### src/rtl/uart_pkg.sv
// uart_pkg: definitions shared by the UART transmitter and receiver.
//   tx_state_t : transmitter frame states
//   baud_div() : system clocks per bit (integer truncation)
//   START_BIT / STOP_BIT : line levels of the framing bits
package uart_pkg;

    typedef enum logic [1:0] {
        IDLE  = 2'd0,
        START = 2'd1,
        DATA  = 2'd2,
        STOP  = 2'd3
    } tx_state_t;

    localparam logic START_BIT = 1'b0;
    localparam logic STOP_BIT  = 1'b1;

    function automatic int baud_div(input int clk_frq, input int baud_rate);
        return clk_frq / baud_rate;
    endfunction

endpackage

### src/rtl/uart_baud_gen.sv
// uart_baud_gen: bit-period counter for the UART transmitter.
//   clk      : system clock
//   areset_n : asynchronous active-low reset
//   restart  : force the count back to 0 (held while the line is idle)
//   en       : advance the count by one
//   tick     : high during the cycle the count sits at DIV-1; the count
//              wraps to 0 on the following edge, so every bit lasts DIV cycles
module uart_baud_gen #(
    parameter int DIV = 2
) (
    input  logic clk,
    input  logic areset_n,
    input  logic restart,
    input  logic en,
    output logic tick
);

    localparam int CNT_W = (DIV > 2) ? $clog2(DIV) : 1;

    logic [CNT_W-1:0] cnt_reg;
    logic             at_top;

    assign at_top = (cnt_reg == CNT_W'(DIV - 1));

    always_ff @(posedge clk or negedge areset_n) begin
        if (!areset_n) begin
            cnt_reg <= '0;
        end else if (restart) begin
            cnt_reg <= '0;
        end else if (en) begin
            cnt_reg <= at_top ? '0 : cnt_reg + CNT_W'(1);
        end
    end

    assign tick = en && !restart && at_top;

endmodule

### src/rtl/uart_tx.sv
// uart_tx: UART transmitter. Sends start bit (0), BYTE data bits LSB
// first, then STOP_BITS stop bits (1), each BAUD_DIV clocks long.
//   clk      : system clock
//   areset_n : asynchronous active-low reset
//   tx_data  : byte to send, captured on the accept edge
//   tx_valid : tx_data is valid
//   tx_ready : transmitter is idle and will accept a byte
//   data_out : serial line, idles high
//   tx_busy  : a frame is in progress
//   tx_done  : one-cycle pulse as the last stop bit completes
module uart_tx
    import uart_pkg::*;
#(
    parameter int CLK_FRQ   = 250000000,
    parameter int BAUD_RATE = 115200,
    parameter int BYTE      = 8,
    parameter int STOP_BITS = 1
) (
    input  logic            clk,
    input  logic            areset_n,
    input  logic [BYTE-1:0] tx_data,
    input  logic            tx_valid,
    output logic            tx_ready,
    output logic            data_out,
    output logic            tx_busy,
    output logic            tx_done
);

    localparam int BAUD_DIV = baud_div(CLK_FRQ, BAUD_RATE);
    localparam int IDX_W    = (BYTE > 1) ? $clog2(BYTE) : 1;

    generate
        if (BAUD_DIV < 2) begin : g_bad_baud_div
            $error("uart_tx: CLK_FRQ/BAUD_RATE must be at least 2");
        end
        if (STOP_BITS != 1 && STOP_BITS != 2) begin : g_bad_stop_bits
            $error("uart_tx: STOP_BITS must be 1 or 2");
        end
        if (BYTE < 1) begin : g_bad_byte
            $error("uart_tx: BYTE must be at least 1");
        end
    endgenerate

    tx_state_t        state_reg;
    logic [BYTE-1:0]  shift_reg;
    logic [BYTE-1:0]  shift_next;
    logic [IDX_W-1:0] bit_idx_reg;
    logic             stop_cnt_reg;
    logic             data_out_reg;
    logic             tx_done_reg;
    logic             idle;
    logic             baud_tick;

    assign idle       = (state_reg == IDLE);
    assign shift_next = shift_reg >> 1;

    // The bit timer sits at 0 while idle, so the accept edge starts a
    // fresh bit period aligned with the falling start edge.
    uart_baud_gen #(
        .DIV(BAUD_DIV)
    ) u_baud_gen (
        .clk     (clk),
        .areset_n(areset_n),
        .restart (idle),
        .en      (!idle),
        .tick    (baud_tick)
    );

    always_ff @(posedge clk or negedge areset_n) begin
        if (!areset_n) begin
            state_reg    <= IDLE;
            shift_reg    <= '0;
            bit_idx_reg  <= '0;
            stop_cnt_reg <= 1'b0;
            data_out_reg <= STOP_BIT;
            tx_done_reg  <= 1'b0;
        end else begin
            tx_done_reg <= 1'b0;
            case (state_reg)
                IDLE: begin
                    data_out_reg <= STOP_BIT;
                    if (tx_valid) begin
                        shift_reg    <= tx_data;
                        data_out_reg <= START_BIT;
                        state_reg    <= START;
                    end
                end
                START: begin
                    if (baud_tick) begin
                        data_out_reg <= shift_reg[0];
                        bit_idx_reg  <= '0;
                        state_reg    <= DATA;
                    end
                end
                DATA: begin
                    if (baud_tick) begin
                        if (bit_idx_reg == IDX_W'(BYTE - 1)) begin
                            data_out_reg <= STOP_BIT;
                            stop_cnt_reg <= 1'b0;
                            state_reg    <= STOP;
                        end else begin
                            shift_reg    <= shift_next;
                            data_out_reg <= shift_next[0];
                            bit_idx_reg  <= bit_idx_reg + IDX_W'(1);
                        end
                    end
                end
                STOP: begin
                    if (baud_tick) begin
                        if (stop_cnt_reg == 1'(STOP_BITS - 1)) begin
                            tx_done_reg <= 1'b1;
                            state_reg   <= IDLE;
                        end else begin
                            stop_cnt_reg <= stop_cnt_reg + 1'b1;
                        end
                    end
                end
                default: begin
                    data_out_reg <= STOP_BIT;
                    state_reg    <= IDLE;
                end
            endcase
        end
    end

    assign tx_ready = idle;
    assign tx_busy  = !idle;
    assign data_out = data_out_reg;
    assign tx_done  = tx_done_reg;

endmodule
### config.mk
export PLATFORM = asap7
export DESIGN_NAME = uart_tx
export DESIGN_NICKNAME = d
export VERILOG_FILES = /design/src/rtl/uart_pkg.sv /design/src/rtl/uart_baud_gen.sv /design/src/rtl/uart_tx.sv
export SDC_FILE = /design/constraint.sdc
export NUM_CORES = 1
export LEC_CHECK = 0
export BUFFER_PORTS_ARGS = -buffer_cell BUFx2_ASAP7_75t_R
export CAP_MARGIN = 40
export CORE_MARGIN = 1.5
export CORE_UTILIZATION = 35
export CORNER = BC
export CTS_BUF_LIST = BUFx8_ASAP7_75t_R
export CTS_CLUSTER_DIAMETER = 20
export DETAILED_ROUTE_END_ITERATION = 10
export GPL_ROUTABILITY_DRIVEN = 1
export PLACE_DENSITY = 0.52
export SLEW_MARGIN = 20
export SYNTH_ARGS = -nofsm -noshare
export SYNTH_HDL_FRONTEND = slang
export SYNTH_HIERARCHICAL = 1
export SYNTH_MINIMUM_KEEP_SIZE = 0
export SYNTH_SLANG_ARGS = --single-unit
### constraint.sdc
# times in ps, capacitances in fF
create_clock -name clk -period 290 [get_ports clk]
set_input_delay 58 -clock clk [delete_from_list [all_inputs] [get_ports clk]]
set_output_delay 58 -clock clk [all_outputs]
set_load 1 [all_outputs]
==> qor.txt, run 1 <==
synthesized flop and latch total: 27
Worst EP required: 312 ps
internal power: 0.000246 W
wire length per cell: 1.63 um
Synth Cell Area: 23.5 um2
register area: 10.2 um2
Layout area overhead: 15.9%
Worst setup SP type: flip-flop
Synth top area share: 43.5%
Skew-Pair Late Insertion Delay: 37 ps
CP max FO: 9
CTS sink count: 27
Placed Cells: 249
power share of the clock group: 26.8%
Final ANT Viol Nets: 0
Worst Tran Pin Value: 89.3 ps
diode count: 0
Syn Area/Cell: 0.148 um2
GRT Util Overall: 4.09%
CTS Buffer Depth: 2
Crit. End Element: flip-flop
fin crit period: 266 ps
total negative slack: 0 ps
Synth area leaders: DFFASRHQNx1 (44%), OR3x1 (6.0%), OAI21x1 (5.0%)
switch share: 33.7%
share of layout cells above drive strength 1: 28.2%
vias in the first global route: 1452
Slew Viols, Final: 0
fmax: 3770 MHz
master cell of the clock root buffer: BUFx8
row count: 29
total CTS buffers: 3
first-pass GRT wire length: 672 um
Worst path max stage delay: 43 ps
Buf/Inv on CP: 3
Slowest-stage cell, CP: DFFASRHQNx1
# fillers: 318
Placed Area: 26.6 um2
CTS Hold Bufs: 0
wire length on M3: 216 um
uppermost routed layer: M5
unrepaired setup endpoints after global routing: no
dpl hpwl: 305 um
Vias: 1602
Pleak: 13.0 nW
Multi-input gate area: 11.6 um2
clk_skew: 2.93 ps
Vias/cell: 6.33
final instance area: 27.2 um2
GP Congestion: 0.508
post-CTS setup buffers: 0
max_slew headroom: 72.1%
pin count of the biggest net entering global routing: 28
P per Cell Area: 13600 nW/um2
WS Path Type: reg2reg
Core Region: 63.8 um2
Comb pwr share: 26.5%
H-tree depth: 1
Hold Crit Class: in2async
die width: 11.2 um
final hold vios: 0
max reg flops: 12
Non-Filler Instances: 253
status: completed
WL M4: 34 um
Initial DRT Pass Iterations: 2
DRT Wirelength: 412 um
number of remaining DRC errors: 0
fraction of the yosys area taken by sequential cells: 43.5%
initial DRC count: 31
fin crit share: 91.6%
YS warnings: 33
Arr. time, crit path: 287 ps
CTS resizes: 0
CTS tree: built
most frequent cells in the layout: DFFASRHQNx1 (27), TIEHIx1 (27), OR3x1 (16), BUFx2 (14), INVx1 (12)
Worst-path clk slew: 15 ps
Synth Instances: 159
Initial Util: 36.8%
delay-heaviest family, CP: simple AND/OR/NAND/NOR gates
port bufs: 14
max cap viols: 0
full die area: 125 um2
total gr overflow: 0
Max VDD drop: 4920 uV
M2 Routed Length: 149 um
cell taking the most area after synthesis: DFFASRHQNx1
Final Setup Violations: 0
post-synth cell types: 29
fin nets: 207
Die H: 11.2 um
Reg power frac: 46.7%
Switch Pwr: 0.000125 W
critical-path cell list: AND2x2 -> INVx1 -> INVx2 -> OR4x1 -> OR3x1 -> INVx1 -> NAND2x1 -> OR3x1 -> AO21x1 -> OAI21x1
I/O pins: 15
[final timing paths]
path | start | to | slack, ps | cells after the start
setup / recovery | state_reg[1] | bit_idx_reg[2] | 24 | 10
hold / removal | areset_n | tx_done | 33 | 1
setup reg to reg | state_reg[1] | bit_idx_reg[2] | 24 | 10
hold reg to reg | shift_reg[6] | shift_reg[6] | 40 | 1
max in group asynchronous | areset_n | data_out | 219 | 1
min in group clk | tx_data[7] | shift_reg[7] | 37 | 2
[per-stage QoR]
step | util [%] | worst slack, ps | power (W) | hold WS, ps
2_1_floorplan | - | 1.65 | 0.000264 | 32.2
3_3_place_gp | 41.7 | 33.7 | 0.000274 | 38.7
3_5_place_dp | 41.7 | 28.5 | 0.000274 | 39.4
4_1_cts | 42.7 | 25.1 | 0.000372 | 35.8
5_1_grt | 42.7 | 13.6 | 0.000384 | 36.1
6_report | 42.7 | 24.4 | 0.000372 | 33.2
[logic make-up (layout without fill, tap and decap cells)]
family	after synthesis	count (layout)	share of synthesized area, %
flops	27	27	43.5
simple gates	63	63	26.7
compound gates	35	35	16.5
other cells	2	27	0.372
xor+xnor	9	9	6.14
buf+inv	23	34	6.70
[layout make-up]
| class | count | share of cell area [%] |
|---|---|---|
| well taps | 58 | 6.21 |
| clock buffers | 3 | 1.93 |
| inverters | 14 | 2.57 |
| tie cells | 27 | 4.34 |
| repair buffers | 16 | 4.39 |
| clock inverters | 1 | 0.375 |
| multi-input cells | 107 | 42.6 |
| flip-flops and latches | 27 | 37.6 |
[synth_stat cells]
library cell	number
OR2x2	1
AND2x2	10
AO21x1	4
OAI21x1	10
OA211x2	3
NAND2x1	7
AND3x1	5
OR5x1	4
NOR2x1	4
OA21x2	5
BUFx3	1
BUFx2	5
AO32x1	3
AND2x4	1
INVx6	1
OR4x1	4
AO21x2	1
INVx1	13
AND5x1	7
NAND3x2	1
NOR3x1	1
TIEHIx1	2
XNOR2x2	4
BUFx6f	3
XOR2x2	5
OR3x1	16
DFFASRHQNx1	27
OR4x2	2
AOI21x1	9
[layer usage]
layer	up-vias	global-route usage, %
M2	905	8.60
M3	81	8.56
M5	0	0.900
M1	607	-
M7	-	0
M6	0	0
M4	9	1.74
[worst reg2reg max path: cells and delay by family (launching register included)]
family,cells,stage delay [ps]
flip-flops,1,43
buffers and inverters,3,59
AO/OA/AOI/OAI,2,24
AND/OR/NAND/NOR,5,126
[power groups by stage]
| stage | clock, W | combinational [W] | sequential [W] |
|---|---|---|---|
| detailed placement | 0 | 0.0000982 | 0.000176 |
| global route | 0.000106 | 0.000103 | 0.000175 |
| CTS | 0.000100 | 0.0000987 | 0.000173 |
| finish | 0.0000996 | 0.0000986 | 0.000173 |
| global placement | 0 | 0.0000980 | 0.000176 |
| floorplan | 0 | 0.0000962 | 0.000168 |
No activity file was read; power rests on OpenSTA's default activity.
==> run 2: changes to the inputs <==
- REMOVE_ABC_BUFFERS: default -> 1
- SYNTH_HIERARCHICAL: 1 -> default
- SYNTH_MINIMUM_KEEP_SIZE: 0 -> default
- TNS_END_PERCENT: default -> 5
==> qor.txt, run 2 <==
status: completed
switch share: 35.5% (+1.8 points)
Reg power frac: 45.6% (-1.1 points)
most frequent cells in the layout: DFFASRHQNx1 (27), TIEHIx1 (27), INVx1 (16), BUFx2 (14), AND3x1 (13)
Core Region: 71.0 um2 (+11%)
pin count of the biggest net entering global routing: 28 (unchanged)
WS Path Type: reg2out
Hold Crit Class: in2async
Vias/cell: 6.51 (+2.9%)
Final Setup Violations: 0 (unchanged)
top-count cell post-synth: DFFASRHQNx1
master cell of the clock root buffer: BUFx8
I/O pins: 15 (unchanged)
power share of the clock group: 20.3% (-6.5 points)
fin nets: 218 (+5.3%)
fraction of the yosys area taken by sequential cells: 40.5% (-3.0 points)
first-pass GRT wire length: 811 um (+21%)
reg2reg setup slack: 83 ps (+59 ps)
Initial Util: 35.6% (-1.2 points)
total CTS buffers: 3 (unchanged)
Max VDD drop: 4740 uV (-3.8%)
Pleak: 12.8 nW (-1.4%)
Worst setup SP type: flip-flop
initial DRC count: 46 (+48%)
CTS Buffer Depth: 2 (unchanged)
post-synth cell types: 36 (+24%)
fin crit period: 226 ps (-39.7 ps)
GP Congestion: 0.568 (+12%)
share of layout cells above drive strength 1: 28.6% (+0.44 points)
wire length per cell: 1.91 um (+17%)
Crit. End Element: primary output
busiest grt layer: M2
r2r endpoint: u_baud_gen.cnt_reg[3]
H-tree depth: 1 (unchanged)
max cap viols: 0 (unchanged)
Final ANT Viol Nets: 0 (unchanged)
Skew-Pair Late Insertion Delay: 36 ps (about the same)
Layout area overhead: 13.6%
Arr. time, crit path: 168 ps (-119 ps)
CTS sink count: 27 (unchanged)
M3 Resource Use GR: 9.27% (+0.71 points)
dpl hpwl: 362 um (+19%)
register area: 10.2 um2 (unchanged)
Initial DRT Pass Iterations: 3 (+1)
number of remaining DRC errors: 0 (unchanged)
synthesized flop and latch total: 27 (unchanged)
Worst Tran Pin Value: 91.4 ps (+2.06 ps)
Slew Viols, Final: 0 (unchanged)
clk_skew: 1.87 ps (-1.06 ps)
full die area: 132 um2 (+5.5%)
Synth Instances: 173 (+8.8%)
total gr overflow: 0 (unchanged)
dominant synthesized flop cell: DFFASRHQNx1
Comb pwr share: 34.2% (+7.7 points)
CTS tree: built
cell taking the most area after synthesis: DFFASRHQNx1
CTS resizes: 0 (unchanged)
port bufs: 14 (unchanged)
diode count: 0 (unchanged)
CP max FO: 10 (+1)
vias in the first global route: 1554 (+7.0%)
YS warnings: 1 (-97%)
Synth area leaders: DFFASRHQNx1 (41%), AND3x1 (4.5%), AND2x2 (4.2%)
row count: 31 (+6.9%)
GRT Util Overall: 4.76% (+0.67 points)
Worst-path clk slew: 15 ps (about the same)
Synth Cell Area: 25.3 um2 (+7.5%)
fmax: 4430 MHz (+18%)
internal power: 0.000300 W (+22%)
Vias: 1746 (+9.0%)
hold_ws: 34.7 ps (+1.52 ps)
setup slack after layout: 64.1 ps (+39.7 ps)
CTS Hold Bufs: 0 (unchanged)
unrepaired setup endpoints after global routing: no
Die H: 11.5 um (+2.7%)
FF-to-FF Start: u_baud_gen.cnt_reg[8]
Worst EP required: 232 ps (-80 ps)
pre-CTS WS: 87.8 ps (+59.3 ps)
max reg flops: 12 (unchanged)
Synth top area share: 40.5% (-3.0 points)
M4 Use GR: 1.43% (-0.32 points)
final hold vios: 0 (unchanged)
Synth async-reset ratio: 100% (unchanged)
post-CTS setup buffers: 0 (unchanged)
total negative slack: 0 ps (unchanged)
DRT Wirelength: 511 um (+24%)
GR M2 Demand/Resource: 11.6% (+3.0 points)
die width: 11.5 um (+2.7%)
P per Cell Area: 16200 nW/um2 (+19%)
Syn Area/Cell: 0.146 um2 (-1.2%)
max_slew headroom: 71.4% (-0.64 points)
reg2reg path depth: 4 (-6)
Switch Pwr: 0.000165 W (+32%)
Multi-input gate area: 12.9 um2 (+11%)
Synth top cells by count: DFFASRHQNx1 (27), INVx1 (16), AND3x1 (13)
fin crit share: 77.9% (-14 points)
# fillers: 380 (+19%)
## run 2: cell types whose count changed after synthesis, sizes merged, moves of 5 or more
cell	previous run	this run
OR3	16	8
OAI21	10	5
NAND2	7	12
AOI211	0	5
AND5	7	2
AND3	5	14
AOI21	9	0
## run 2: critical path, stage by stage, from the launching register on
cell and delay (ps):
DFFASRHQNx1 64, NAND2x2 30, INVx2 18, BUFx2 19
## run 2: cell families after synthesis
family          Yosys count  share of synthesized area [%]
compound gates           45                           23.4
other cells               1                          0.173
buf+inv                  31                           8.31
flops                    27                           40.5
xor+xnor                  6                           3.81
simple gates             63                           23.8
## run 2: layout make-up
class	instances	area share (%)
Multi-Input combinational cell	114	44.9
Sequential cell	27	35.7
Tap cell	62	6.30
Timing Repair Buffer	16	4.16
Tie cell	27	4.11
Inverter	18	2.84
Clock buffer	3	1.83
Clock inverter	1	0.203
## run 2: per-layer routing
metal | wire length [um] | part of all wire, % | up-vias
M7 | 0 | 0 | -
M6 | 0 | 0 | 0
M5 | 7 | 1.4 | 0
M4 | 35 | 6.8 | 8
M3 | 249 | 49 | 83
M2 | 220 | 43 | 994
M1 | - | - | 661
## run 2: power by group through the flow
stage	combinational (W)	clock, W	sequential, W
2_1_floorplan	0.000129	0	0.000213
6_report	0.000159	0.0000943	0.000212
5_1_grt	0.000169	0.000100	0.000216
4_1_cts	0.000161	0.0000962	0.000213
3_5_place_dp	0.000160	0	0.000215
3_3_place_gp	0.000160	0	0.000216
## run 2: worst max-delay path by stage
stage	from	endpoint
floorplan	state_reg[1]	shift_reg[3]
global placement	u_baud_gen.cnt_reg[8]	u_baud_gen.cnt_reg[3]
global route	state_reg[1]	tx_ready
CTS	state_reg[1]	tx_ready
detailed placement	u_baud_gen.cnt_reg[8]	u_baud_gen.cnt_reg[3]
finish	state_reg[1]	tx_ready
## run 2: stage by stage
step / power, W / std cells / cell area, um2 / utilization (%)
after floorplan: 0.000343 / 186 / 25.1 / -
after global placement: 0.000376 / 264 / 28.1 / 39.6
after global routing: 0.000486 / 268 / 28.7 / 40.5
after detailed placement: 0.000375 / 264 / 28.1 / 39.6
after CTS: 0.000470 / 268 / 28.7 / 40.5
final: 0.000466 / 268 / 28.7 / 40.5
==> run 3: changes to the inputs <==
- ABC_AREA: default -> 1
- clock period: 290 -> 203 ps (I/O delays scaled with it)
==> qor.txt, run 3 <==
Skew-Pair Late Insertion Delay: 36 ps (about the same)
CTS Hold Bufs: 0 (unchanged)
Worst-path clk slew: 15 ps (about the same)
Post-Route Utilization: 43.0% (+2.5 points)
initial DRC count: 33 (-28%)
wire length per cell: 1.45 um (-24%)
Initial DRT Pass Iterations: 2 (-1)
Final Setup Violations: 0 (unchanged)
total CTS buffers: 3 (unchanged)
cell taking the most area after synthesis: DFFASRHQNx1
CTS sink count: 27 (unchanged)
Non-Filler Instances: 323 (+21%)
vias in the first global route: 1766 (+14%)
dominant synthesized flop cell: DFFASRHQNx1
CTS Buffer Depth: 2 (unchanged)
Synth Cell Area: 27.4 um2 (+8.6%)
I/O pins: 15 (unchanged)
reg2reg setup slack: 13 ps (-71 ps)
synthesized flop and latch total: 27 (unchanged)
status: completed
fin crit period: 196 ps
most frequent cells in the layout: INVx1 (34), NOR2x1 (30), NAND2x1 (30), DFFASRHQNx1 (27), TIEHIx1 (27)
max_slew headroom: 71.2% (-0.29 points)
Arr. time, crit path: 155 ps (-13 ps)
WL M4: 14 um (-60%)
wire length on M3: 213 um (-14%)
Final ANT Viol Nets: 0 (unchanged)
Synth Instances: 207 (+20%)
register area: 10.2 um2 (unchanged)
Layout area overhead: 19.1%
Worst Tran Pin Value: 92.3 ps (+0.919 ps)
Initial Util: 36.1% (+0.48 points)
fin nets: 271 (+24%)
Buf/Inv on CP: 3 (+1)
Core Region: 76.0 um2 (+7.2%)
# fillers: 414 (+8.9%)
Worst path max stage delay: 43 ps (-21 ps)
row count: 32 (+3.2%)
share of layout cells above drive strength 1: 17.0% (-12 points)
Syn Area/Cell: 0.133 um2 (-9.2%)
fmax: 5110 MHz
Vias: 1804 (+3.3%)
fraction of the yosys area taken by sequential cells: 37.3% (-3.2 points)
final hold vios: 0 (unchanged)
top-count cell post-synth: INVx1
Pleak: 15.3 nW (+20%)
P per Cell Area: 31400 nW/um2 (+93%)
pin count of the biggest net entering global routing: 28 (unchanged)
GRT Util Overall: 4.43% (-0.33 points)
first-pass GRT wire length: 810 um (-0.12%)
max reg flops: 12 (unchanged)
Synth async-reset ratio: 100% (unchanged)
Crit. End Element: primary output
leading cell type in the layout, fill and taps excluded: INVx1
Hold Crit Class: in2async
Synth area leaders: DFFASRHQNx1 (37%), NAND2x1 (9.6%), NOR2x1 (9.6%)
delay-heaviest family, CP: buffers and inverters
CTS tree: built
master cell of the clock root buffer: BUFx8
Placed Area: 31.9 um2 (+13%)
Max VDD drop: 6000 uV (+27%)
max cap viols: 0 (unchanged)
diode count: 0 (unchanged)
Synth top area share: 37.3% (-3.2 points)
post-synth cell types: 26 (-28%)
Design Power: 0.00103 W (+120%)
clk_skew: 1.68 ps (-0.190 ps)
Synth top cells by count: INVx1 (33), NAND2x1 (30), NOR2x1 (30)
Vias/cell: 5.59 (-14%)
final instance area: 32.7 um2 (+14%)
CP max FO: 7 (-3)
WS Path Type: reg2out
YS warnings: 1 (unchanged)
H-tree depth: 1 (unchanged)
Placed Cells: 316 (+20%)
M2 Routed Length: 218 um (-0.91%)
critical-path cell list: BUFx3 -> AND2x4 -> INVx2 -> BUFx2
port bufs: 14 (unchanged)
Worst setup SP type: flip-flop
total gr overflow: 0 (unchanged)
die width: 11.9 um (+3.1%)
Multi-input gate area: 15.1 um2 (+17%)
full die area: 141 um2 (+6.3%)
fin crit share: 96.4%
number of remaining DRC errors: 0 (unchanged)
hold_ws: 17.2 ps (-17.5 ps)
unrepaired setup endpoints after global routing: no
GP Congestion: 0.505 (-11%)
dpl hpwl: 360 um (-0.52%)
DRT Wirelength: 469 um (-8.2%)
Slew Viols, Final: 0 (unchanged)
Worst EP required: 162 ps (-70 ps)
Die H: 11.9 um (+3.1%)
Slowest-stage cell, CP: DFFASRHQNx1
[run 3: cell count changes after synthesis, sizes merged, moves of 6 or more]
cell | previous run | this run
OR3 | 8 | 0
INV | 18 | 36
NAND3 | 1 | 15
AO32 | 7 | 0
AND3 | 14 | 8
OAI21 | 5 | 19
AOI21 | 0 | 7
AND2 | 12 | 3
OA211 | 7 | 0
NAND2 | 12 | 31
BUF | 13 | 3
NOR2 | 4 | 32
[run 3: power by group]
group          internal [W]  switching [W]
Combinational      0.000214       0.000397
Clock             0.0000687      0.0000654
Sequential         0.000230      0.0000495
[run 3: path summary, 6_finish.rpt]
path	from	end	cells after the start
max	state_reg[0]	tx_busy	4
min reg2reg	shift_reg[7]	shift_reg[7]	1
min	areset_n	u_baud_gen.cnt_reg[8]	1
max in group asynchronous	areset_n	data_out	1
max reg2reg	state_reg[0]	shift_reg[0]	8
min in group clk	tx_data[7]	shift_reg[7]	3
[run 3: metal layers]
metal / share of wire (%) / GRT usage, %
M3: 45 / 8.05
M6: 0 / 0
M7: 0 / 0
M2: 46 / 11.1
M5: 5.1 / 1.73
M4: 3.0 / 0.839
[run 3: layout make-up]
class | count | share of cell area (%)
tap | 64 | 5.71
inverter | 36 | 5.35
clock buffer | 3 | 1.61
sequential | 27 | 31.3
tie | 27 | 3.61
clock inverter | 1 | 0.134
timing repair buffer | 25 | 6.07
multi-input combinational | 140 | 46.2
[run 3: metrics by stage]
| stage | setup slack, ps | TNS [ps] |
|---|---|---|
| after floorplan | -13.6 | -106 |
| after global placement | 17.5 | 0 |
| after detailed placement | 18.3 | 0 |
| after CTS | 6.31 | 0 |
| after global routing | 0.984 | 0 |
| final | 7.22 | 0 |
[run 3: kinds of logic after synthesis]
| family | after synthesis | share of synthesized area, % |
|---|---|---|
| and+or+nand+nor | 99 | 38.3 |
| xor gates and xnor gates | 3 | 1.75 |
| AOI/OAI and AO/OA | 38 | 15.0 |
| other | 1 | 0.159 |
| buffers and inverters | 39 | 7.49 |
| DFF | 27 | 37.3 |
[run 3: timing repair]
item | CTS | global route
cloned | 0 | 0
gates resized for setup | 0 | 0
hold endpoints to repair | 0 | 0
setup buffers | 2 | 1
setup endpoints to repair | 1 | 1
